--- config.mk ---
export PLATFORM = asap7
export DESIGN_NAME = mem_stage_flat
export DESIGN_NICKNAME = d
export VERILOG_FILES = /design/src/rtl/mem_stage_pkg.sv /design/src/rtl/mem_stage_if.sv /design/src/rtl/mem_stage_data_memory.sv /design/src/rtl/mem_stage.sv /design/src/flat_wrapper.sv
export SDC_FILE = /design/constraint.sdc
export NUM_CORES = 1
export LEC_CHECK = 0
export ABC_CLOCK_PERIOD_IN_PS = 570
export BUFFER_PORTS_ARGS = -buffer_cell BUFx4_ASAP7_75t_R
export CAP_MARGIN = 20
export CELL_PAD_IN_SITES_DETAIL_PLACEMENT = 1
export CELL_PAD_IN_SITES_GLOBAL_PLACEMENT = 2
export CORE_MARGIN = 1
export CORE_UTILIZATION = 44
export CORNER = BC
export DETAILED_ROUTE_END_ITERATION = 8
export GPL_TIMING_DRIVEN = 1
export PLACE_DENSITY = 0.84
export SETUP_SLACK_MARGIN = 15.0
export SYNTH_ARGS = -nofsm -noshare
export SYNTH_HDL_FRONTEND = slang
export SYNTH_HIERARCHICAL = 1
export SYNTH_MINIMUM_KEEP_SIZE = 0
export SYNTH_SLANG_ARGS = --single-unit
--- constraint.sdc ---
# times in ps, capacitances in fF
create_clock -name i_clock -period 570 [get_ports i_clock]
set_input_delay 0 -clock i_clock [delete_from_list [all_inputs] [get_ports i_clock]]
set_output_delay 0 -clock i_clock [all_outputs]
set_load 1 [all_outputs]
--- src/rtl/mem_stage_pkg.sv ---
// Shared encodings for the MEM pipeline stage: access sizes, control bits, dump FSM states.
package mem_stage_pkg;

  localparam int unsigned LANE_W    = 2;
  localparam int unsigned REG_W     = 5;
  localparam int unsigned MEM_CTL_W = 3;
  localparam int unsigned WB_W      = 2;
  localparam int unsigned SZ_W      = 2;

  localparam logic [SZ_W-1:0] SZ_BYTE = 2'b00;
  localparam logic [SZ_W-1:0] SZ_HALF = 2'b01;
  localparam logic [SZ_W-1:0] SZ_WORD = 2'b11;

  localparam int unsigned MEM_RD = 2;
  localparam int unsigned MEM_WR = 1;

  typedef enum logic [1:0] {
    ST_IDLE = 2'd0,
    ST_DUMP = 2'd1,
    ST_DONE = 2'd2
  } dump_state_t;

  // Encoding 2'b10 is handled like a word access.
  function automatic logic is_misaligned(input logic [SZ_W-1:0] sz, input logic [LANE_W-1:0] lane);
    case (sz)
      SZ_BYTE: return 1'b0;
      SZ_HALF: return lane[0];
      default: return (lane != '0);
    endcase
  endfunction

endpackage

--- src/rtl/mem_stage_if.sv ---
// EX/MEM inputs, MEM/WB outputs and the debug memory-dump handshake of the MEM stage.
interface mem_stage_if
  import mem_stage_pkg::*;
#(
  parameter int unsigned DATA_WIDTH = 32,
  parameter int unsigned ADDR_WIDTH = 5
);

  logic                  i_start;
  logic                  i_step;
  logic [DATA_WIDTH-1:0] i_aluresult;
  logic [DATA_WIDTH-1:0] i_regB;
  logic [REG_W-1:0]      i_rd_rt;
  logic [MEM_CTL_W-1:0]  i_mem;
  logic [WB_W-1:0]       i_wb;
  logic [SZ_W-1:0]       i_sizemem;
  logic                  i_signedmem;
  logic [DATA_WIDTH-1:0] i_return_address;
  logic                  i_return;
  logic                  i_halt;
  logic                  i_dump_req;
  logic                  i_dump_ready;

  logic [DATA_WIDTH-1:0] o_readdata;
  logic [DATA_WIDTH-1:0] o_aluresult;
  logic [REG_W-1:0]      o_rd_rt;
  logic [WB_W-1:0]       o_wb;
  logic [DATA_WIDTH-1:0] o_return_address;
  logic                  o_return;
  logic                  o_halt;
  logic                  o_misaligned;
  logic                  o_dump_valid;
  logic [ADDR_WIDTH-1:0] o_dump_addr;
  logic [DATA_WIDTH-1:0] o_dump_data;
  logic                  o_dump_done;

  modport slave (
    input  i_start, i_step, i_aluresult, i_regB, i_rd_rt, i_mem, i_wb, i_sizemem,
           i_signedmem, i_return_address, i_return, i_halt, i_dump_req, i_dump_ready,
    output o_readdata, o_aluresult, o_rd_rt, o_wb, o_return_address, o_return, o_halt,
           o_misaligned, o_dump_valid, o_dump_addr, o_dump_data, o_dump_done
  );

  modport master (
    output i_start, i_step, i_aluresult, i_regB, i_rd_rt, i_mem, i_wb, i_sizemem,
           i_signedmem, i_return_address, i_return, i_halt, i_dump_req, i_dump_ready,
    input  o_readdata, o_aluresult, o_rd_rt, o_wb, o_return_address, o_return, o_halt,
           o_misaligned, o_dump_valid, o_dump_addr, o_dump_data, o_dump_done
  );

endinterface

--- src/rtl/mem_stage_data_memory.sv ---
// Word-organised data RAM: byte-enabled synchronous write, two asynchronous read ports.
module data_memory #(
  parameter int unsigned DATA_WIDTH = 32,
  parameter int unsigned ADDR_WIDTH = 5
) (
  input  logic                    i_clock,
  input  logic [DATA_WIDTH/8-1:0] i_be,
  input  logic [ADDR_WIDTH-1:0]   i_addr_a,
  input  logic [DATA_WIDTH-1:0]   i_wdata,
  output logic [DATA_WIDTH-1:0]   o_rdata_a,
  input  logic [ADDR_WIDTH-1:0]   i_addr_b,
  output logic [DATA_WIDTH-1:0]   o_rdata_b
);

  localparam int unsigned DEPTH     = 2 ** ADDR_WIDTH;
  localparam int unsigned NUM_BYTES = DATA_WIDTH / 8;

  logic [DATA_WIDTH-1:0] r_mem [DEPTH];

  always_ff @(posedge i_clock) begin
    for (int b = 0; b < NUM_BYTES; b++) begin
      if (i_be[b]) begin
        r_mem[i_addr_a][b*8 +: 8] <= i_wdata[b*8 +: 8];
      end
    end
  end

  assign o_rdata_a = r_mem[i_addr_a];
  assign o_rdata_b = r_mem[i_addr_b];

endmodule

--- src/rtl/mem_stage.sv ---
// MIPS MEM stage: sized/signed loads and stores, MEM/WB register, debug memory dump FSM.
module mem_stage
  import mem_stage_pkg::*;
#(
  parameter int unsigned DATA_WIDTH = 32,
  parameter int unsigned ADDR_WIDTH = 5
) (
  input  logic      i_clock,
  input  logic      i_reset,
  mem_stage_if.slave bus
);

  localparam int unsigned DEPTH     = 2 ** ADDR_WIDTH;
  localparam int unsigned NUM_BYTES = DATA_WIDTH / 8;

  dump_state_t             r_state;
  logic [ADDR_WIDTH-1:0]   r_dump_addr;
  logic                    r_dump_valid;
  logic                    r_dump_done;

  logic [DATA_WIDTH-1:0]   r_readdata;
  logic [DATA_WIDTH-1:0]   r_aluresult;
  logic [REG_W-1:0]        r_rd_rt;
  logic [WB_W-1:0]         r_wb;
  logic [DATA_WIDTH-1:0]   r_return_address;
  logic                    r_return;
  logic                    r_halt;
  logic                    r_misaligned;

  logic                    w_adv;
  logic [ADDR_WIDTH-1:0]   w_word_idx;
  logic [LANE_W-1:0]       w_lane;
  logic                    w_rd;
  logic                    w_wr;
  logic                    w_mis;
  logic [NUM_BYTES-1:0]    w_be;
  logic [DATA_WIDTH-1:0]   w_wdata;
  logic [DATA_WIDTH-1:0]   w_rdata_a;
  logic [DATA_WIDTH-1:0]   w_rdata_b;
  logic [7:0]              w_byte;
  logic [15:0]             w_half;
  logic [DATA_WIDTH-1:0]   w_load;
  logic [DATA_WIDTH-1:0]   w_readdata_next;
  logic                    w_unused;

  // The pipeline is frozen for the whole time the dump FSM is busy.
  assign w_adv      = bus.i_start & bus.i_step & (r_state == ST_IDLE);
  assign w_word_idx = bus.i_aluresult[ADDR_WIDTH+1:2];
  assign w_lane     = bus.i_aluresult[1:0];
  assign w_rd       = bus.i_mem[MEM_RD];
  assign w_wr       = bus.i_mem[MEM_WR];
  assign w_mis      = (w_rd | w_wr) & is_misaligned(bus.i_sizemem, w_lane);
  assign w_unused   = ^{bus.i_mem[0], bus.i_aluresult[DATA_WIDTH-1:ADDR_WIDTH+2]};

  always_comb begin
    w_be    = '0;
    w_wdata = bus.i_regB;
    case (bus.i_sizemem)
      SZ_BYTE: w_wdata = {NUM_BYTES{bus.i_regB[7:0]}};
      SZ_HALF: w_wdata = {(NUM_BYTES/2){bus.i_regB[15:0]}};
      default: w_wdata = bus.i_regB;
    endcase
    if (w_adv && w_wr && !w_mis) begin
      case (bus.i_sizemem)
        SZ_BYTE: w_be = NUM_BYTES'(1) << w_lane;
        SZ_HALF: w_be = NUM_BYTES'(2'b11) << {w_lane[1], 1'b0};
        default: w_be = '1;
      endcase
    end
  end

  data_memory #(
    .DATA_WIDTH(DATA_WIDTH),
    .ADDR_WIDTH(ADDR_WIDTH)
  ) u_data_memory (
    .i_clock  (i_clock),
    .i_be     (w_be),
    .i_addr_a (w_word_idx),
    .i_wdata  (w_wdata),
    .o_rdata_a(w_rdata_a),
    .i_addr_b (r_dump_addr),
    .o_rdata_b(w_rdata_b)
  );

  assign w_byte = w_rdata_a[{w_lane, 3'b000} +: 8];
  assign w_half = w_rdata_a[{w_lane[1], 4'b0000} +: 16];

  always_comb begin
    w_load = w_rdata_a;
    case (bus.i_sizemem)
      SZ_BYTE: w_load = bus.i_signedmem ? {{(DATA_WIDTH-8){w_byte[7]}}, w_byte}
                                        : {{(DATA_WIDTH-8){1'b0}}, w_byte};
      SZ_HALF: w_load = bus.i_signedmem ? {{(DATA_WIDTH-16){w_half[15]}}, w_half}
                                        : {{(DATA_WIDTH-16){1'b0}}, w_half};
      default: w_load = w_rdata_a;
    endcase
  end

  // A simultaneous read+write is a store only; misaligned accesses return zero.
  assign w_readdata_next = (w_rd && !w_wr && !w_mis) ? w_load : '0;

  always_ff @(posedge i_clock or posedge i_reset) begin
    if (i_reset) begin
      r_readdata       <= '0;
      r_aluresult      <= '0;
      r_rd_rt          <= '0;
      r_wb             <= '0;
      r_return_address <= '0;
      r_return         <= 1'b0;
      r_halt           <= 1'b0;
      r_misaligned     <= 1'b0;
    end else if (w_adv) begin
      r_readdata       <= w_readdata_next;
      r_aluresult      <= bus.i_aluresult;
      r_rd_rt          <= bus.i_rd_rt;
      r_wb             <= bus.i_wb;
      r_return_address <= bus.i_return_address;
      r_return         <= bus.i_return;
      r_halt           <= bus.i_halt;
      r_misaligned     <= w_mis;
    end
  end

  // Dump walks every word once; a new request is accepted only from IDLE while the pipeline is not advancing.
  always_ff @(posedge i_clock or posedge i_reset) begin
    if (i_reset) begin
      r_state      <= ST_IDLE;
      r_dump_addr  <= '0;
      r_dump_valid <= 1'b0;
      r_dump_done  <= 1'b0;
    end else begin
      case (r_state)
        ST_IDLE: begin
          if (bus.i_dump_req && !(bus.i_start && bus.i_step)) begin
            r_state      <= ST_DUMP;
            r_dump_addr  <= '0;
            r_dump_valid <= 1'b1;
          end
        end
        ST_DUMP: begin
          if (bus.i_dump_ready) begin
            if (r_dump_addr == ADDR_WIDTH'(DEPTH - 1)) begin
              r_state      <= ST_DONE;
              r_dump_valid <= 1'b0;
              r_dump_done  <= 1'b1;
            end else begin
              r_dump_addr <= r_dump_addr + ADDR_WIDTH'(1);
            end
          end
        end
        ST_DONE: begin
          r_state     <= ST_IDLE;
          r_dump_done <= 1'b0;
        end
        default: begin
          r_state      <= ST_IDLE;
          r_dump_valid <= 1'b0;
          r_dump_done  <= 1'b0;
        end
      endcase
    end
  end

  assign bus.o_readdata       = r_readdata;
  assign bus.o_aluresult      = r_aluresult;
  assign bus.o_rd_rt          = r_rd_rt;
  assign bus.o_wb             = r_wb;
  assign bus.o_return_address = r_return_address;
  assign bus.o_return         = r_return;
  assign bus.o_halt           = r_halt;
  assign bus.o_misaligned     = r_misaligned;
  assign bus.o_dump_valid     = r_dump_valid;
  assign bus.o_dump_addr      = r_dump_addr;
  assign bus.o_dump_data      = r_dump_valid ? w_rdata_b : '0;
  assign bus.o_dump_done      = r_dump_done;

endmodule

--- src/flat_wrapper.sv ---
// flat-port wrapper written by rule: the top's interface ports become plain ports
module mem_stage_flat import mem_stage_pkg::*;
#(
  parameter int unsigned DATA_WIDTH = 32,
  parameter int unsigned ADDR_WIDTH = 5
)
  (i_clock, i_reset, bus_i_start, bus_i_step, bus_i_aluresult, bus_i_regB, bus_i_rd_rt, bus_i_mem, bus_i_wb, bus_i_sizemem, bus_i_signedmem, bus_i_return_address, bus_i_return, bus_i_halt, bus_i_dump_req, bus_i_dump_ready, bus_o_readdata, bus_o_aluresult, bus_o_rd_rt, bus_o_wb, bus_o_return_address, bus_o_return, bus_o_halt, bus_o_misaligned, bus_o_dump_valid, bus_o_dump_addr, bus_o_dump_data, bus_o_dump_done);
  mem_stage_if #(.DATA_WIDTH(DATA_WIDTH), .ADDR_WIDTH(ADDR_WIDTH)) bus_i ();
  input  logic i_clock;
  input  logic i_reset;
  input wire logic [$bits(bus_i.i_start)-1:0] bus_i_start;
  input wire logic [$bits(bus_i.i_step)-1:0] bus_i_step;
  input wire logic [$bits(bus_i.i_aluresult)-1:0] bus_i_aluresult;
  input wire logic [$bits(bus_i.i_regB)-1:0] bus_i_regB;
  input wire logic [$bits(bus_i.i_rd_rt)-1:0] bus_i_rd_rt;
  input wire logic [$bits(bus_i.i_mem)-1:0] bus_i_mem;
  input wire logic [$bits(bus_i.i_wb)-1:0] bus_i_wb;
  input wire logic [$bits(bus_i.i_sizemem)-1:0] bus_i_sizemem;
  input wire logic [$bits(bus_i.i_signedmem)-1:0] bus_i_signedmem;
  input wire logic [$bits(bus_i.i_return_address)-1:0] bus_i_return_address;
  input wire logic [$bits(bus_i.i_return)-1:0] bus_i_return;
  input wire logic [$bits(bus_i.i_halt)-1:0] bus_i_halt;
  input wire logic [$bits(bus_i.i_dump_req)-1:0] bus_i_dump_req;
  input wire logic [$bits(bus_i.i_dump_ready)-1:0] bus_i_dump_ready;
  output wire logic [$bits(bus_i.o_readdata)-1:0] bus_o_readdata;
  output wire logic [$bits(bus_i.o_aluresult)-1:0] bus_o_aluresult;
  output wire logic [$bits(bus_i.o_rd_rt)-1:0] bus_o_rd_rt;
  output wire logic [$bits(bus_i.o_wb)-1:0] bus_o_wb;
  output wire logic [$bits(bus_i.o_return_address)-1:0] bus_o_return_address;
  output wire logic [$bits(bus_i.o_return)-1:0] bus_o_return;
  output wire logic [$bits(bus_i.o_halt)-1:0] bus_o_halt;
  output wire logic [$bits(bus_i.o_misaligned)-1:0] bus_o_misaligned;
  output wire logic [$bits(bus_i.o_dump_valid)-1:0] bus_o_dump_valid;
  output wire logic [$bits(bus_i.o_dump_addr)-1:0] bus_o_dump_addr;
  output wire logic [$bits(bus_i.o_dump_data)-1:0] bus_o_dump_data;
  output wire logic [$bits(bus_i.o_dump_done)-1:0] bus_o_dump_done;
  assign bus_i.i_start = bus_i_start;
  assign bus_i.i_step = bus_i_step;
  assign bus_i.i_aluresult = bus_i_aluresult;
  assign bus_i.i_regB = bus_i_regB;
  assign bus_i.i_rd_rt = bus_i_rd_rt;
  assign bus_i.i_mem = bus_i_mem;
  assign bus_i.i_wb = bus_i_wb;
  assign bus_i.i_sizemem = bus_i_sizemem;
  assign bus_i.i_signedmem = bus_i_signedmem;
  assign bus_i.i_return_address = bus_i_return_address;
  assign bus_i.i_return = bus_i_return;
  assign bus_i.i_halt = bus_i_halt;
  assign bus_i.i_dump_req = bus_i_dump_req;
  assign bus_i.i_dump_ready = bus_i_dump_ready;
  assign bus_o_readdata = bus_i.o_readdata;
  assign bus_o_aluresult = bus_i.o_aluresult;
  assign bus_o_rd_rt = bus_i.o_rd_rt;
  assign bus_o_wb = bus_i.o_wb;
  assign bus_o_return_address = bus_i.o_return_address;
  assign bus_o_return = bus_i.o_return;
  assign bus_o_halt = bus_i.o_halt;
  assign bus_o_misaligned = bus_i.o_misaligned;
  assign bus_o_dump_valid = bus_i.o_dump_valid;
  assign bus_o_dump_addr = bus_i.o_dump_addr;
  assign bus_o_dump_data = bus_i.o_dump_data;
  assign bus_o_dump_done = bus_i.o_dump_done;
  mem_stage #(.DATA_WIDTH(DATA_WIDTH), .ADDR_WIDTH(ADDR_WIDTH)) u_core (.i_clock(i_clock), .i_reset(i_reset), .bus(bus_i));
endmodule
Word-level counts from Yosys, hierarchy flattened
Memories as Yosys holds them, arrays and structs flattened.
Index checks and enable logic that the tools add are counted.

cells by class
  mux-type cells = 32
  add/sub/neg operators = 1
  bitwise gates (word level) = 6
  reduce and logical (&&, ||, !) cells = 17
  shift operators = 4
  equality and inequality tests = 8

operator list
  kind                 number
  $mux 32              4
  $pmux 32 s2          2
  $shiftx 32x6->16     1
  $shiftx 32x6->8      1
  $mux 5               3
  $mux 1               13
  $pmux 5 s2           1
  $pmux 4 s2           1
  $reduce_and 4->1     2
  $logic_and 1x1->1    6
  $mux 2               3
  $ne 2x2->1 const B   3
  $reduce_and 3->1     2
  $add 5x1->5 const B  1
  $eq 5x5->1 const B   1
  $eq 2x1->1 const B   2
  $logic_not 2->1      2
  $mux 4               1
  $pmux 1 s2           2
  $pmux 2 s2           1
  $reduce_bool 2->1    2
  $shl 1x2->4 const A  1
  $shl 2x2->4 const A  1
  $and 1x1->1          3
  6 further kinds      9

storage, ports and cells
  word-level logic and storage cells = 81
  memories = 1
  memory bits (writable) = 1,024
  output and inout port bits = 145
  input bits = 117
  bits in registers = 115

memory list
  name                        words  bits a word  read ports  clocked after memory_dff  write ports  RTL line                     text
  u_core.u_data_memory.r_mem  32     32           2           0                         1            mem_stage_data_memory.sv:18  logic [DATA_WIDTH-1:0] r_mem [DEPTH];

Longest topological paths before layout
Gate-level depths: netlist of the first run.

  depth in word-level cells = 8
  gate-level depth with buffers = 14
  mapped depth without buffers = 10

By module
Netlist of the first run, hierarchy kept.

modules (own cells, without submodules)
  module       seq. area each (um^2)  times used  area an instance (um^2)  cells each
  data_memory  298.598                1           844.269                  7,154
  mem_stage    43.594                 1           94.420                   716

Worst setup path before layout of the first run
OpenSTA, ideal clock, no wires.

  path type = reg2reg
  start point = register u_core.r_state[1]
  end point = memory u_core.u_data_memory.r_mem[6][13]
  arrival time = 281.0 ps
  data required time = 554.9 ps
  cell stages (with the launch flop) = 12
  path slack = 273.9 ps
  cell sequence = DFFASRHQNx1 -> AND4x1 -> BUFx2 -> AND3x1 -> OA21x2 -> AND3x1 -> BUFx2 -> BUFx3 -> NAND2x1 -> BUFx2 -> NAND2x1 -> OA21x2

on the way
  word-level cells in the longest chain between the ends = 7

RTL lines
  item                            RTL line                     text
  start: declaration              mem_stage.sv:16              dump_state_t r_state;
  start signal: assignment        mem_stage.sv:127             r_state <= ST_IDLE;
  start signal: assignment        mem_stage.sv:135             r_state <= ST_DUMP;
  start signal: assignment        mem_stage.sv:143             r_state <= ST_DONE;
  $logic_not 2->1                 mem_stage.sv:47              assign w_adv = bus.i_start & bus.i_step & (r_state == ST_IDLE);
  $and 1x1->1                     mem_stage.sv:47
  $logic_and 1x1->1 (2 in a row)  mem_stage.sv:63              if (w_adv && w_wr && !w_mis) begin
  $mux 4                          mem_stage.sv:63
  net u_core.w_be[1]              mem_stage.sv:36              logic [NUM_BYTES-1:0] w_be;
  $mux 1                          mem_stage_data_memory.sv:22  if (i_be[b]) begin
  $mux 1 (implied by the code)    mem_stage_data_memory.sv:23  r_mem[i_addr_a][b*8 +: 8] <= i_wdata[b*8 +: 8];
  end: declaration                mem_stage_data_memory.sv:18

The timed path passes the listed nets, and every way through them passes these cells.

Final worst setup path of the first run
  start point = register u_core.r_dump_addr[1], in the netlist u_core/bus.o_dump_addr[1]
  end point = output port bus_o_dump_data[25]

on the way
  word-level cells in the longest chain between the ends = 2

RTL lines
  item                      RTL line            text
  start: declaration        mem_stage.sv:17     logic [ADDR_WIDTH-1:0] r_dump_addr;
  start signal: assignment  mem_stage.sv:147    r_dump_addr <= r_dump_addr + ADDR_WIDTH'(1);
  $mem_v2 32x32             -
  net u_core.w_rdata_b[25]  mem_stage.sv:39     logic [DATA_WIDTH-1:0] w_rdata_b;
  $mux 32                   mem_stage.sv:174    assign bus.o_dump_data = r_dump_valid ? w_rdata_b : '0;
  end: declaration          flat_wrapper.sv:35  output wire logic [$bits(bus_i.o_dump_data)-1:0] bus_o_dump_data;

The timed path passes the listed nets, and every way through them passes these cells.

==> metrics, run 1 <==
Synth Instances between 7k and 8k; Async SR Flop Fraction 10.10%; CP required approximately 570 ps; Critical Path AT 512 ps; CP Launch Type register; top cell type's share of synthesized area a little under a third; DR pass1 iterations 4; vias between 70k and 80k; post-CTS sizing 0; Die Ht 48.19 µm; slew of the pin with the lowest slew margin approximately 320 ps; core area roughly 2100 µm²; GRT Util Overall between 15 and 20%; sequential area share after synthesis 36.45%; Final Skew approximately 9 ps; largest family of logic cells by synthesized area compound AO/OA/AOI/OAI gates; Synth cell types 34; root buffer cell BUFx16f; GPL Wtd Cong roughly 0.57; chip width between 40 and 50 µm; port bufs 260; ratio of cells with drive above 1 in the final layout 35.53%; Fin Hold WS around 19 ps; I/O pin count about 260; adder-cell share of the synthesized area 0%; H-tree Lvls 2; ANT nets after route 0; hold violation count in the final report 0; Post-Synthesis Cell Area ~940 µm²; CP delay by family, top buffers and inverters; Max Freq 1955 MHz; simple-gate share of the synthesized area around 26%; Area Overhead vs Synth 8.306%; Compound-Gate Fraction of Synth Area between 20% and 30%; hpwl dp ~18000 µm; worst hold path type in2reg; post-DR vias/cell between 8 and 9; buffer depth of the longest clock path 3; largest cells by area after synthesis DFFHQNx1 (32%), NAND2x1 (13%), OA211x2 (12%), AO21x1 (8.5%), OA21x2 (6.3%); CP endpoint kind output port; ANT cells 0; Final min period 511.6 ps; starting density of the core between 40 and 50%; Final #Nets approximately 8.4k; fin area between 1000 and 1500 µm²; first-pass GRT wire length 43340 µm; Slowest cell on crit path INVx1; CTS tree built; total CTS buffers just over 60; slowest stage delay, CP 87 ps; crit-path max FO ~40; main flop type after synthesis DFFHQNx1; CTS Sinks ~1.1k; Leak Pwr roughly 710 nW; Placement Setup Slack about 130 ps; buffer and inverter count on the worst path 4; cell area power density 9897 nW/µm²; DRC viols 0; row count 170; WL final approximately 30000 µm; worst-path cell chain INVx3 > INVx1 > BUFx3 > OA211x2 > OR3x1 > AO21x1 > AND4x1 > AND2x2 > BUFx4; grt total ovfl 0; post-route setup TNS 0 ps; DR WL/cell between 3 and 4 µm; max-slew violations 0; Pwr Total ~10 mW; Setup CP Type reg2out; Cell Area, Placed approximately 940 µm²; vias in the first global route a little under 70k; worst skew pair latency between 80 and 90 ps; final worst slack just under 60 ps; RSZ-0062 raised after global routing no; biggest area consumer among synthesized cells DFFHQNx1; VDD IR-drop max between 4 and 5 mV; XOR/XNOR Fraction of Synth Area 0%; Max Cap Viol 0; die area between 2000 and 2500 µm²; Synth Area per Inst ~0.12 µm²; clock slew at reported path FFs between 15 and 20 ps; relative slew slack under 10%; status finished, final reports clean; Yosys warnings 34; setup violators final 0; Starting DRT DRC Count approximately 1.9k; period utilisation layout around 90%; most common cell after layout, fill and taps aside NAND2x1; Seq cells post-synth roughly 1.1k; commonest cells after routing, fill and taps aside NAND2x1 (1347), DFFHQNx1 (1024), OA211x2 (974), AO21x1 (913), INVx1 (670); largest net degree at the start of global routing approximately 110
[layout make-up]
cell class	instances	area, µm²
clock buffer	95	31.23
inverter	678	29.82
timing repair buffer	983	83.49
sequential	1139	342.2
tap	426	12.42
tie	115	5.030
multi-input combinational	5316	511.4
fill	14250	1100
clock inverter	13	1.050
[path summary, 6_finish.rpt]
kind | from | slack (ps) | cells past startpoint | end
min in group asynchronous | i_reset | 29 | 9 | u_core/bus.o_misaligned$_DFFE_PP0P_
max reg2reg | u_core/r_state[1]$_DFFE_PP0P_ | 177 | 7 | u_core/u_data_memory/r_mem[18][27]$_DFFE_PP_
min reg2reg | u_core/bus.o_dump_done$_DFFE_PP0P_ | 45 | 1 | u_core/bus.o_dump_done$_DFFE_PP0P_
max | u_core/bus.o_dump_addr[1]$_DFFE_PP0P_ | 58 | 9 | bus_o_dump_data[25]
max in group asynchronous | i_reset | 408 | 11 | u_core/bus.o_readdata[20]$_DFFE_PP0P_
min | bus_i_regB[1] | 19 | 5 | u_core/u_data_memory/r_mem[23][1]$_DFFE_PP_
[per-stage QoR]
step                util (%)  std cells
global placement       44.46       8067
detailed placement     44.46       8067
finish                 48.03       8765
floorplan                  -       7984
global route           48.03       8765
CTS                    48.01       8764
[kinds of logic (layout without fill, tap and decap cells)]
| group | count (synthesis) | in the layout |
|---|---|---|
| DFF | 1139 | 1139 |
| other | 1 | 115 |
| and+or+nand+nor | 2720 | 2720 |
| AOI/OAI and AO/OA | 2596 | 2596 |
| buffers and inverters | 1414 | 1769 |
[state kept, by name (all words and copies together), names as in the netlist]
signal and cells:
u_core/u_data_memory/r_mem 1024, u_core/bus.o_aluresult 32, u_core/bus.o_readdata 32, u_core/bus.o_return_address 32, u_core/bus.o_dump_addr 5, u_core/bus.o_rd_rt 5
u_core/bus.o_wb 2, u_core/r_state 2, u_core/bus.o_dump_done 1, u_core/bus.o_dump_valid 1, u_core/bus.o_halt 1, u_core/bus.o_misaligned 1
u_core/bus.o_return 1
[synthesized netlist by cell type, types with 2 or more instances]
library cell  number
OR2x2            102
AND2x2           145
INVx1            675
AO22x1            41
OR3x2              2
DFFASRHQNx1      115
BUFx3             72
AO32x1            15
AOI22x1            7
OA21x2           577
AO221x1           26
NOR2x1           320
AND2x4             6
BUFx6f             9
AND3x1           527
OR4x1            136
OR3x1            119
AO21x1           913
AO33x2            38
OA211x2          974
NAND2x1         1347
AND4x1            11
AOI21x1            4
BUFx4f             7
AND3x2             2
INVx2              2
BUFx2            648
DFFHQNx1        1024
[layer usage]
layer	GRT usage (%)	vias up	wire [µm]
M5	1.663	4	454
M2	36.19	44620	11740
M1	-	27740	-
M6	0	0	3
M7	0	-	0
M4	3.614	301	3323
M3	31.81	5008	15080
[worst register-to-register path, stage by stage, from the launching register on]
cell and delay, ps:
DFFASRHQNx1 58, AND4x2 56, AND3x1 39, OA21x2 27, AND3x1 73, NAND2x1 81
NAND2x1 28, OA21x2 18
[power breakdown]
group	total (mW)	internal (mW)	switching, mW
Combinational	4.06	1.96	2.10
Clock	2.77	1.63	1.13
Sequential	3.23	3.16	0.0695
[repair_timing]
action	in CTS	in global routing
hold buffers	589	0
hold endpoints to repair	496	0
setup buffers	0	0
Power figures use the tool's default switching activity.
==> run 2: changes to the inputs <==
--- a/config.mk
+++ b/config.mk
@@ -5,20 +5,22 @@
 export SDC_FILE = /design/constraint.sdc
 export NUM_CORES = 1
 export LEC_CHECK = 0
+export ABC_AREA = 1
 export ABC_CLOCK_PERIOD_IN_PS = 570
 export BUFFER_PORTS_ARGS = -buffer_cell BUFx4_ASAP7_75t_R
 export CAP_MARGIN = 20
 export CELL_PAD_IN_SITES_DETAIL_PLACEMENT = 1
 export CELL_PAD_IN_SITES_GLOBAL_PLACEMENT = 2
 export CORE_MARGIN = 1
-export CORE_UTILIZATION = 44
+export CORE_UTILIZATION = 45
 export CORNER = BC
 export DETAILED_ROUTE_END_ITERATION = 8
 export GPL_TIMING_DRIVEN = 1
-export PLACE_DENSITY = 0.84
+export PLACE_DENSITY = 0.85
 export SETUP_SLACK_MARGIN = 15.0
 export SYNTH_ARGS = -nofsm -noshare
 export SYNTH_HDL_FRONTEND = slang
 export SYNTH_HIERARCHICAL = 1
 export SYNTH_MINIMUM_KEEP_SIZE = 0
 export SYNTH_SLANG_ARGS = --single-unit
+export TNS_END_PERCENT = 1
==> metrics, run 2 <==
status finished, violations left (was finished, final reports clean); Seq cells post-synth 1139 (unchanged); worst hold path type in2async (was in2reg); Max Cap Viol 0 (unchanged); post-DR vias/cell 8.333 (was 8.862); Reg2Reg Setup Slack 161 ps (was 177 ps); Placement Setup Slack 145.5 ps (was 126.4 ps); failing checks max-slew violations; M3 wire len 14860 µm (was 15080 µm); crit-path max FO 49 (was 41); CP required 570 ps (about the same); buffer and inverter count on the worst path 4 (unchanged); Setup Buffers After CTS 0 (unchanged); largest cells by area after synthesis DFFHQNx1 (29%), NOR2x1 (11%), AO21x1 (9.8%), OAI22x1 (7.6%), OAI21x1 (7.5%) (was DFFHQNx1 (32%), NAND2x1 (13%), OA211x2 (12%), AO21x1 (8.5%), OA21x2 (6.3%)); crit path to bus_o_dump_data[14] (was bus_o_dump_data[25]); Leak Pwr 665.7 nW (was 709.7 nW); DRC viols 0 (unchanged); Post-Synthesis Cell Area 1016 µm² (was 938.7 µm²); hold violation count in the final report 0 (unchanged); total CTS buffers 66 (was 61); ANT cells 0 (unchanged); Synth Area per Inst 0.1219 µm² (was 0.1193 µm²); Reg-to-Reg Start u_core/r_state[0]$_DFFE_PP0P_ (was u_core/r_state[1]$_DFFE_PP0P_); grt total ovfl 0 (unchanged); cell area power density 12450 nW/µm² (was 9897 nW/µm²); post-route setup TNS 0 ps (unchanged); Final Skew 8.390 ps (was 9.107 ps); Final #Nets 8828 (was 8411); WL final 30490 µm (was 30600 µm); Largest register FFs 1024 (unchanged); final worst slack 72.36 ps (was 58.39 ps); GPL Wtd Cong 0.5757 (was 0.5714); placed cell count 8496 (was 8067); M3 usage 29.92% (was 31.81%); Area Overhead vs Synth 6.347% (was 8.306%); Crit. Startpoint u_core/bus.o_dump_addr[0]$_DFFE_PP0P_ (was u_core/bus.o_dump_addr[1]$_DFFE_PP0P_); top cell type's share of synthesized area 29.40% (was 31.81%); Sequential Power Share 27.1% (was 32.1%); die area 2451 µm² (was 2322 µm²); I/O pin count 262 (unchanged); main flop type after synthesis DFFHQNx1 (unchanged); VDD IR-drop max 5.217 mV (was 4.436 mV); CP Depth 11 (was 9); vias in the first global route 68.23k (was 67.28k); chip width 49.51 µm (was 48.19 µm); Async SR Flop Fraction 10.10% (unchanged); max-slew violations 29 (was 0); Synth cell types 37 (was 34); CTS Sinks 1139 (unchanged); Synth Instances 8331 (was 7870); DR WL/cell 3.314 µm (was 3.491 µm); fin area 1080 µm² (was 1017 µm²); Pint 8.242 mW (was 6.759 mW); Logic pwr share 50.6% (was 40.4%); CP delay by family, top buffers and inverters (unchanged); power share of the clock group 22.3% (was 27.5%); DR pass1 iterations 6 (was 4); commonest cells after routing, fill and taps aside NOR2x1 (1223), AO21x1 (1140), DFFHQNx1 (1024), NAND2x1 (839), INVx1 (739) (was NAND2x1 (1347), DFFHQNx1 (1024), OA211x2 (974), AO21x1 (913), INVx1 (670)); most common cell after layout, fill and taps aside NOR2x1 (was NAND2x1); hpwl dp 18680 µm (was 17970 µm); CP Launch Type register (unchanged); wl on M2 11970 µm (was 11740 µm); Cell Area, Placed 1001 µm² (was 941.1 µm²); port bufs 260 (unchanged); GR peak layer M2 (unchanged); Worst R2R End u_core/u_data_memory/r_mem[18][4]$_DFFE_PP_ (was u_core/u_data_memory/r_mem[18][27]$_DFFE_PP_); most frequent cell after synthesis NOR2x1 (was NAND2x1); Pwr Total 13.45 mW (was 10.06 mW); Final min period 497.6 ps (was 511.6 ps); core area 2243 µm² (was 2117 µm²); biggest area consumer among synthesized cells DFFHQNx1 (unchanged); Top reg by flops u_core/u_data_memory/r_mem (unchanged); CTS tree built (unchanged); GR Util M4 3.391% (was 3.614%); post-CTS sizing 0 (unchanged); Worst path most repeated cell OAI21x1; top cells by count, synth NOR2x1 (1224), AO21x1 (1140), DFFHQNx1 (1024) (was NAND2x1 (1347), DFFHQNx1 (1024), OA211x2 (974)); M2 Usage GRT 35.48% (was 36.19%); vias 76.66k (was 77.67k); Die Ht 49.51 µm (was 48.19 µm); first-pass GRT wire length 43630 µm (was 43340 µm); Switching Share 38.72% (was 32.82%); Post-Layout Cell Count 9200 (was 8765); buffer depth of the longest clock path 3 (unchanged); Critical Path AT 498 ps (was 512 ps); ratio of cells with drive above 1 in the final layout 18.43% (was 35.53%); slowest stage delay, CP 65 ps (was 87 ps); H-tree Lvls 3 (was 2); worst skew pair latency 77 ps (was 84 ps); worst-path cell chain INVx3 > INVx5 > BUFx6f > AND2x2 > OAI21x1 > OAI21x1 > NOR2x1 > OAI21x1 > NAND2x1 > AND2x2 > BUFx4 (was INVx3 > INVx1 > BUFx3 > OA211x2 > OR3x1 > AO21x1 > AND4x1 > AND2x2 > BUFx4); starting density of the core 45.28% (was 44.35%); period utilisation layout 87.31% (was 89.76%); row count 175 (was 170); Slowest cell on crit path INVx5 (was INVx1); Max Freq 2009 MHz (was 1955 MHz); Yosys warnings 34 (unchanged); relative slew slack -13.31% (was 1.212%); RSZ-0062 raised after global routing no (unchanged); ANT nets after route 0 (unchanged); setup violators final 0 (unchanged); root buffer cell BUFx16f (unchanged); sequential area share after synthesis 33.69% (was 36.45%); worst r2r path cells 11 (was 7); CP endpoint kind output port (unchanged); Post-Route Utilization 48.16% (was 48.03%); Setup CP Type reg2out (unchanged); P_sw 5.209 mW (was 3.303 mW); Starting DRT DRC Count 1375 (was 1931); slew of the pin with the lowest slew margin 362.6 ps (was 316.1 ps); DR WL M4 3244 µm (was 3323 µm); Fin Hold WS 13.86 ps (was 18.72 ps); GRT Util Overall 14.51% (was 15.12%); largest net degree at the start of global routing 112 (was 109); clock slew at reported path FFs 14 ps (was 16 ps)
-- run 2: cell types whose count changed after synthesis, sizes merged, moves of 120 or more --
| cell | delta |
|---|---|
| OR3 | -120 |
| OAI22 | +526 |
| NAND2 | -503 |
| OA211 | -974 |
| OA21 | -576 |
| AO21 | +227 |
| OR4 | -134 |
| NOR2 | +906 |
| AOI21 | +589 |
| OR2 | +245 |
| AND3 | -392 |
| OAI21 | +657 |
-- run 2: power groups by stage --
stage / Sequential, mW / Combinational (mW) / Clock [mW]
detailed placement: 3.73 / 6.41 / 0
floorplan: 3.71 / 5.07 / 0
finish: 3.65 / 6.80 / 3.00
global route: 3.66 / 7.01 / 3.08
global placement: 3.73 / 6.37 / 0
CTS: 3.63 / 6.61 / 3.00
-- run 2: area by class of cell --
| cell class | count | area, µm² |
|---|---|---|
| clock inverters | 18 | 1.560 |
| well taps | 438 | 12.77 |
| multi-input cells | 5638 | 564.8 |
| clock buffers | 101 | 34.69 |
| fillers | 14940 | 1163 |
| inverters | 764 | 34.16 |
| flip-flops and latches | 1139 | 342.2 |
| repair buffers | 987 | 84.83 |
| tie cells | 115 | 5.030 |
-- run 2: timing repair --
item | CTS | global route
endpoints found under the hold margin | 470 | 0
hold buffers | 584 | 0
setup endpoints to repair | 0 | 0
-- run 2: logic make-up (layout without fill, tap and decap cells) --
| group | after synthesis | in the layout | share of synthesized area (%) |
|---|---|---|---|
| buffers and inverters | 1553 | 1870 | 10.69 |
| AOI/OAI and AO/OA | 2934 | 2934 | 32.00 |
| and+or+nand+nor | 2703 | 2703 | 23.60 |
| DFF | 1139 | 1139 | 33.69 |
| other | 1 | 115 | 0.004307 |
| xor gates and xnor gates | 1 | 1 | 0.01579 |
-- run 2: worst min-delay path by stage --
| stage | startpoint | slack (ps) | end | depth (start not counted) |
|---|---|---|---|---|
| floorplan | bus_i_return_address[0] | 3 | u_core/bus.o_return_address[0]$_DFFE_PP0P_ | 1 |
| detailed placement | bus_i_wb[0] | 21 | u_core/bus.o_wb[0]$_DFFE_PP0P_ | 2 |
| CTS | bus_i_regB[6] | 0.02 | u_core/u_data_memory/r_mem[26][6]$_DFFE_PP_ | 4 |
| global placement | bus_i_return_address[31] | 20 | u_core/bus.o_return_address[31]$_DFFE_PP0P_ | 2 |
| global route | i_reset | 8 | u_core/bus.o_aluresult[13]$_DFFE_PP0P_ | 8 |
| finish | i_reset | 14 | u_core/bus.o_aluresult[13]$_DFFE_PP0P_ | 8 |
-- run 2: tightest hold or removal path: cells and delay by family --
kind,cells,cell delay [ps]
buf+inv,8,107
-- run 2: metal layers --
layer	up-vias	part of all wire [%]
M2	44210	39
M7	-	0
M5	0	1.4
M6	0	0
M1	27790	-
M3	4419	49
M4	241	11
==> run 3: changes to the inputs <==
--- a/config.mk
+++ b/config.mk
@@ -6,7 +6,6 @@
 export NUM_CORES = 1
 export LEC_CHECK = 0
 export ABC_AREA = 1
-export ABC_CLOCK_PERIOD_IN_PS = 570
 export BUFFER_PORTS_ARGS = -buffer_cell BUFx4_ASAP7_75t_R
 export CAP_MARGIN = 20
 export CELL_PAD_IN_SITES_DETAIL_PLACEMENT = 1
@@ -16,7 +15,7 @@
 export CORNER = BC
 export DETAILED_ROUTE_END_ITERATION = 8
 export GPL_TIMING_DRIVEN = 1
-export PLACE_DENSITY = 0.85
+export PLACE_DENSITY = 0.89
 export SETUP_SLACK_MARGIN = 15.0
 export SYNTH_ARGS = -nofsm -noshare
 export SYNTH_HDL_FRONTEND = slang
==> metrics, run 3 (synthesis results as in run 2) <==
final worst slack 57.15 ps (was 72.36 ps); starting density of the core 45.28% (unchanged); Hold EP u_core/u_data_memory/r_mem[29][7]$_DFFE_PP_; core area 2243 µm² (unchanged); DR WL/cell 3.421 µm (was 3.314 µm); slew of the pin with the lowest slew margin 294.9 ps (was 362.6 ps); ratio of cells with drive above 1 in the final layout 18.76% (was 18.43%); hpwl dp 18380 µm (was 18680 µm); multi-input logic area 564.8 µm² (unchanged); CTS tree built (unchanged); relative slew slack 7.850% (was -13.31%); H-tree Lvls 2 (was 3); cell area power density 12370 nW/µm² (was 12450 nW/µm²); chip width 49.51 µm (unchanged); worst skew pair latency 85 ps (was 77 ps); die area 2451 µm² (unchanged); most common cell after layout, fill and taps aside NOR2x1 (unchanged); DR WL M4 3639 µm (was 3244 µm); first-pass GRT wire length 43920 µm (was 43630 µm); Reg2Reg Setup Slack 116 ps (was 161 ps); I/O pin count 262 (unchanged); Setup CP Type reg2out (unchanged); Placement Setup Slack 144.7 ps (was 145.5 ps); worst hold path type in2reg (was in2async); crit-path max FO 80 (was 49); largest net degree at the start of global routing 120 (was 112); DR pass1 iterations 4 (was 6); Max Cap Viol 0 (unchanged); HP Start bus_i_regB[7]; DRC viols 0 (unchanged); Largest register FFs 1024 (unchanged); CP Launch Type register (unchanged); CTS Hold Bufs 617 (was 584); period utilisation layout 89.97% (was 87.31%); Final #Nets 8864 (was 8828); clock slew at reported path FFs 17 ps (was 14 ps); setup violators final 0 (unchanged); VDD IR-drop max 5.971 mV (was 5.217 mV); RSZ-0062 raised after global routing no (unchanged); Leak Pwr 665.2 nW (was 665.7 nW); hold depth 4; fillers 14.79k (was 14.94k); hold violation count in the final report 0 (unchanged); Max Freq 1950 MHz (was 2009 MHz); post-route setup TNS 0 ps (unchanged); Fin Hold WS 15.21 ps (was 13.86 ps); port bufs 260 (unchanged); GPL Wtd Cong 0.5727 (was 0.5757); grt total ovfl 0 (unchanged); ANT nets after route 0 (unchanged); GRT Util Overall 14.61% (was 14.51%); Setup Buffers After CTS 0 (unchanged); post-CTS sizing 0 (unchanged); Sequential Area 342.2 µm² (unchanged); wl on M2 11680 µm (was 11970 µm); Reg-to-Reg Start u_core/r_state[0]$_DFFE_PP0P_ (unchanged); root buffer cell BUFx16f (unchanged); Area Overhead vs Synth 6.438% (was 6.347%); status finished, final reports clean (was finished, violations left); M3 wire len 15660 µm (was 14860 µm); ANT cells 0 (unchanged); Top reg by flops u_core/u_data_memory/r_mem (unchanged); Final min period 512.8 ps (was 497.6 ps); WL final 31590 µm (was 30490 µm); CP required 570 ps (about the same); max-slew violations 0 (was 29); Worst R2R End u_core/u_data_memory/r_mem[27][3]$_DFFE_PP_ (was u_core/u_data_memory/r_mem[18][4]$_DFFE_PP_); vias in the first global route 68.43k (was 68.23k); commonest cells after routing, fill and taps aside NOR2x1 (1223), AO21x1 (1140), DFFHQNx1 (1024), NAND2x1 (839), INVx1 (739) (unchanged); Final Skew 10.50 ps (was 8.390 ps); vias 77.94k (was 76.66k); CP endpoint kind output port (unchanged); Starting DRT DRC Count 1418 (was 1375); post-DR vias/cell 8.440 (was 8.333); Die Ht 49.51 µm (unchanged); row count 175 (unchanged); buffer depth of the longest clock path 3 (unchanged); CTS Sinks 1139 (unchanged); worst r2r path cells 11 (unchanged); total CTS buffers 61 (was 66); Critical Path AT 513 ps (was 498 ps)
[run 3: through the flow]
| step | utilization (%) | instances | cell area [µm²] | power (mW) |
|---|---|---|---|---|
| 2_1_floorplan | - | 8445 | 1021 | 8.781 |
| 3_3_place_gp | 44.66 | 8504 | 1002 | 10.00 |
| 3_5_place_dp | 44.66 | 8504 | 1002 | 10.07 |
| 4_1_cts | 48.19 | 9234 | 1081 | 13.06 |
| 5_1_grt | 48.20 | 9235 | 1081 | 13.66 |
| 6_report | 48.20 | 9235 | 1081 | 13.37 |
[run 3: area by class of cell]
class,count,area share (%)
clock buffers,89,2.961
clock inverters,24,0.1929
inverters,764,3.159
multi-input cells,5638,52.25
flip-flops and latches,1139,31.66
well taps,438,1.182
tie cells,115,0.4653
repair buffers,1028,8.134
[run 3: worst max-delay path by stage]
| stage | startpoint | endpoint | slack, ps | depth (start not counted) |
|---|---|---|---|---|
| 2_1_floorplan | u_core/r_state[0]$_DFFE_PP0P_ | u_core/u_data_memory/r_mem[3][29]$_DFFE_PP_ | 270 | 12 |
| 5_1_grt | u_core/bus.o_dump_addr[1]$_DFFE_PP0P_ | bus_o_dump_data[9] | 43 | 10 |
| 4_1_cts | u_core/bus.o_dump_addr[1]$_DFFE_PP0P_ | bus_o_dump_data[5] | 77 | 10 |
| 3_5_place_dp | u_core/r_state[0]$_DFFE_PP0P_ | u_core/u_data_memory/r_mem[8][14]$_DFFE_PP_ | 145 | 10 |
| 3_3_place_gp | u_core/r_state[0]$_DFFE_PP0P_ | u_core/u_data_memory/r_mem[8][9]$_DFFE_PP_ | 148 | 10 |
| 6_report | u_core/bus.o_dump_addr[1]$_DFFE_PP0P_ | bus_o_dump_data[20] | 57 | 11 |
[run 3: critical path, stage by stage, from the launching register on]
cell         delay, ps
DFFASRHQNx1         60
INVx3               40
INVx6               74
BUFx6f              53
NAND2x1             17
AOI21x1             10
OAI21x1             20
AOI21x1             14
OAI21x1             12
NAND2x1             12
AND2x2              17
BUFx4               19
[run 3: where the power goes]
part           switching [mW]  internal (mW)  total, mW  leakage [nW]
logic                    3.83           3.00       6.83           491
registers               0.281           3.39       3.67           140
clock network            1.16           1.70       2.87          34.1
total                    5.28           8.09       13.4           665
[run 3: layer usage]
layer	part of all wire, %	global-route usage [%]
M2	37	34.70
M3	50	30.58
M4	12	3.679
M5	1.9	1.928
M6	0	0
M7	0	0
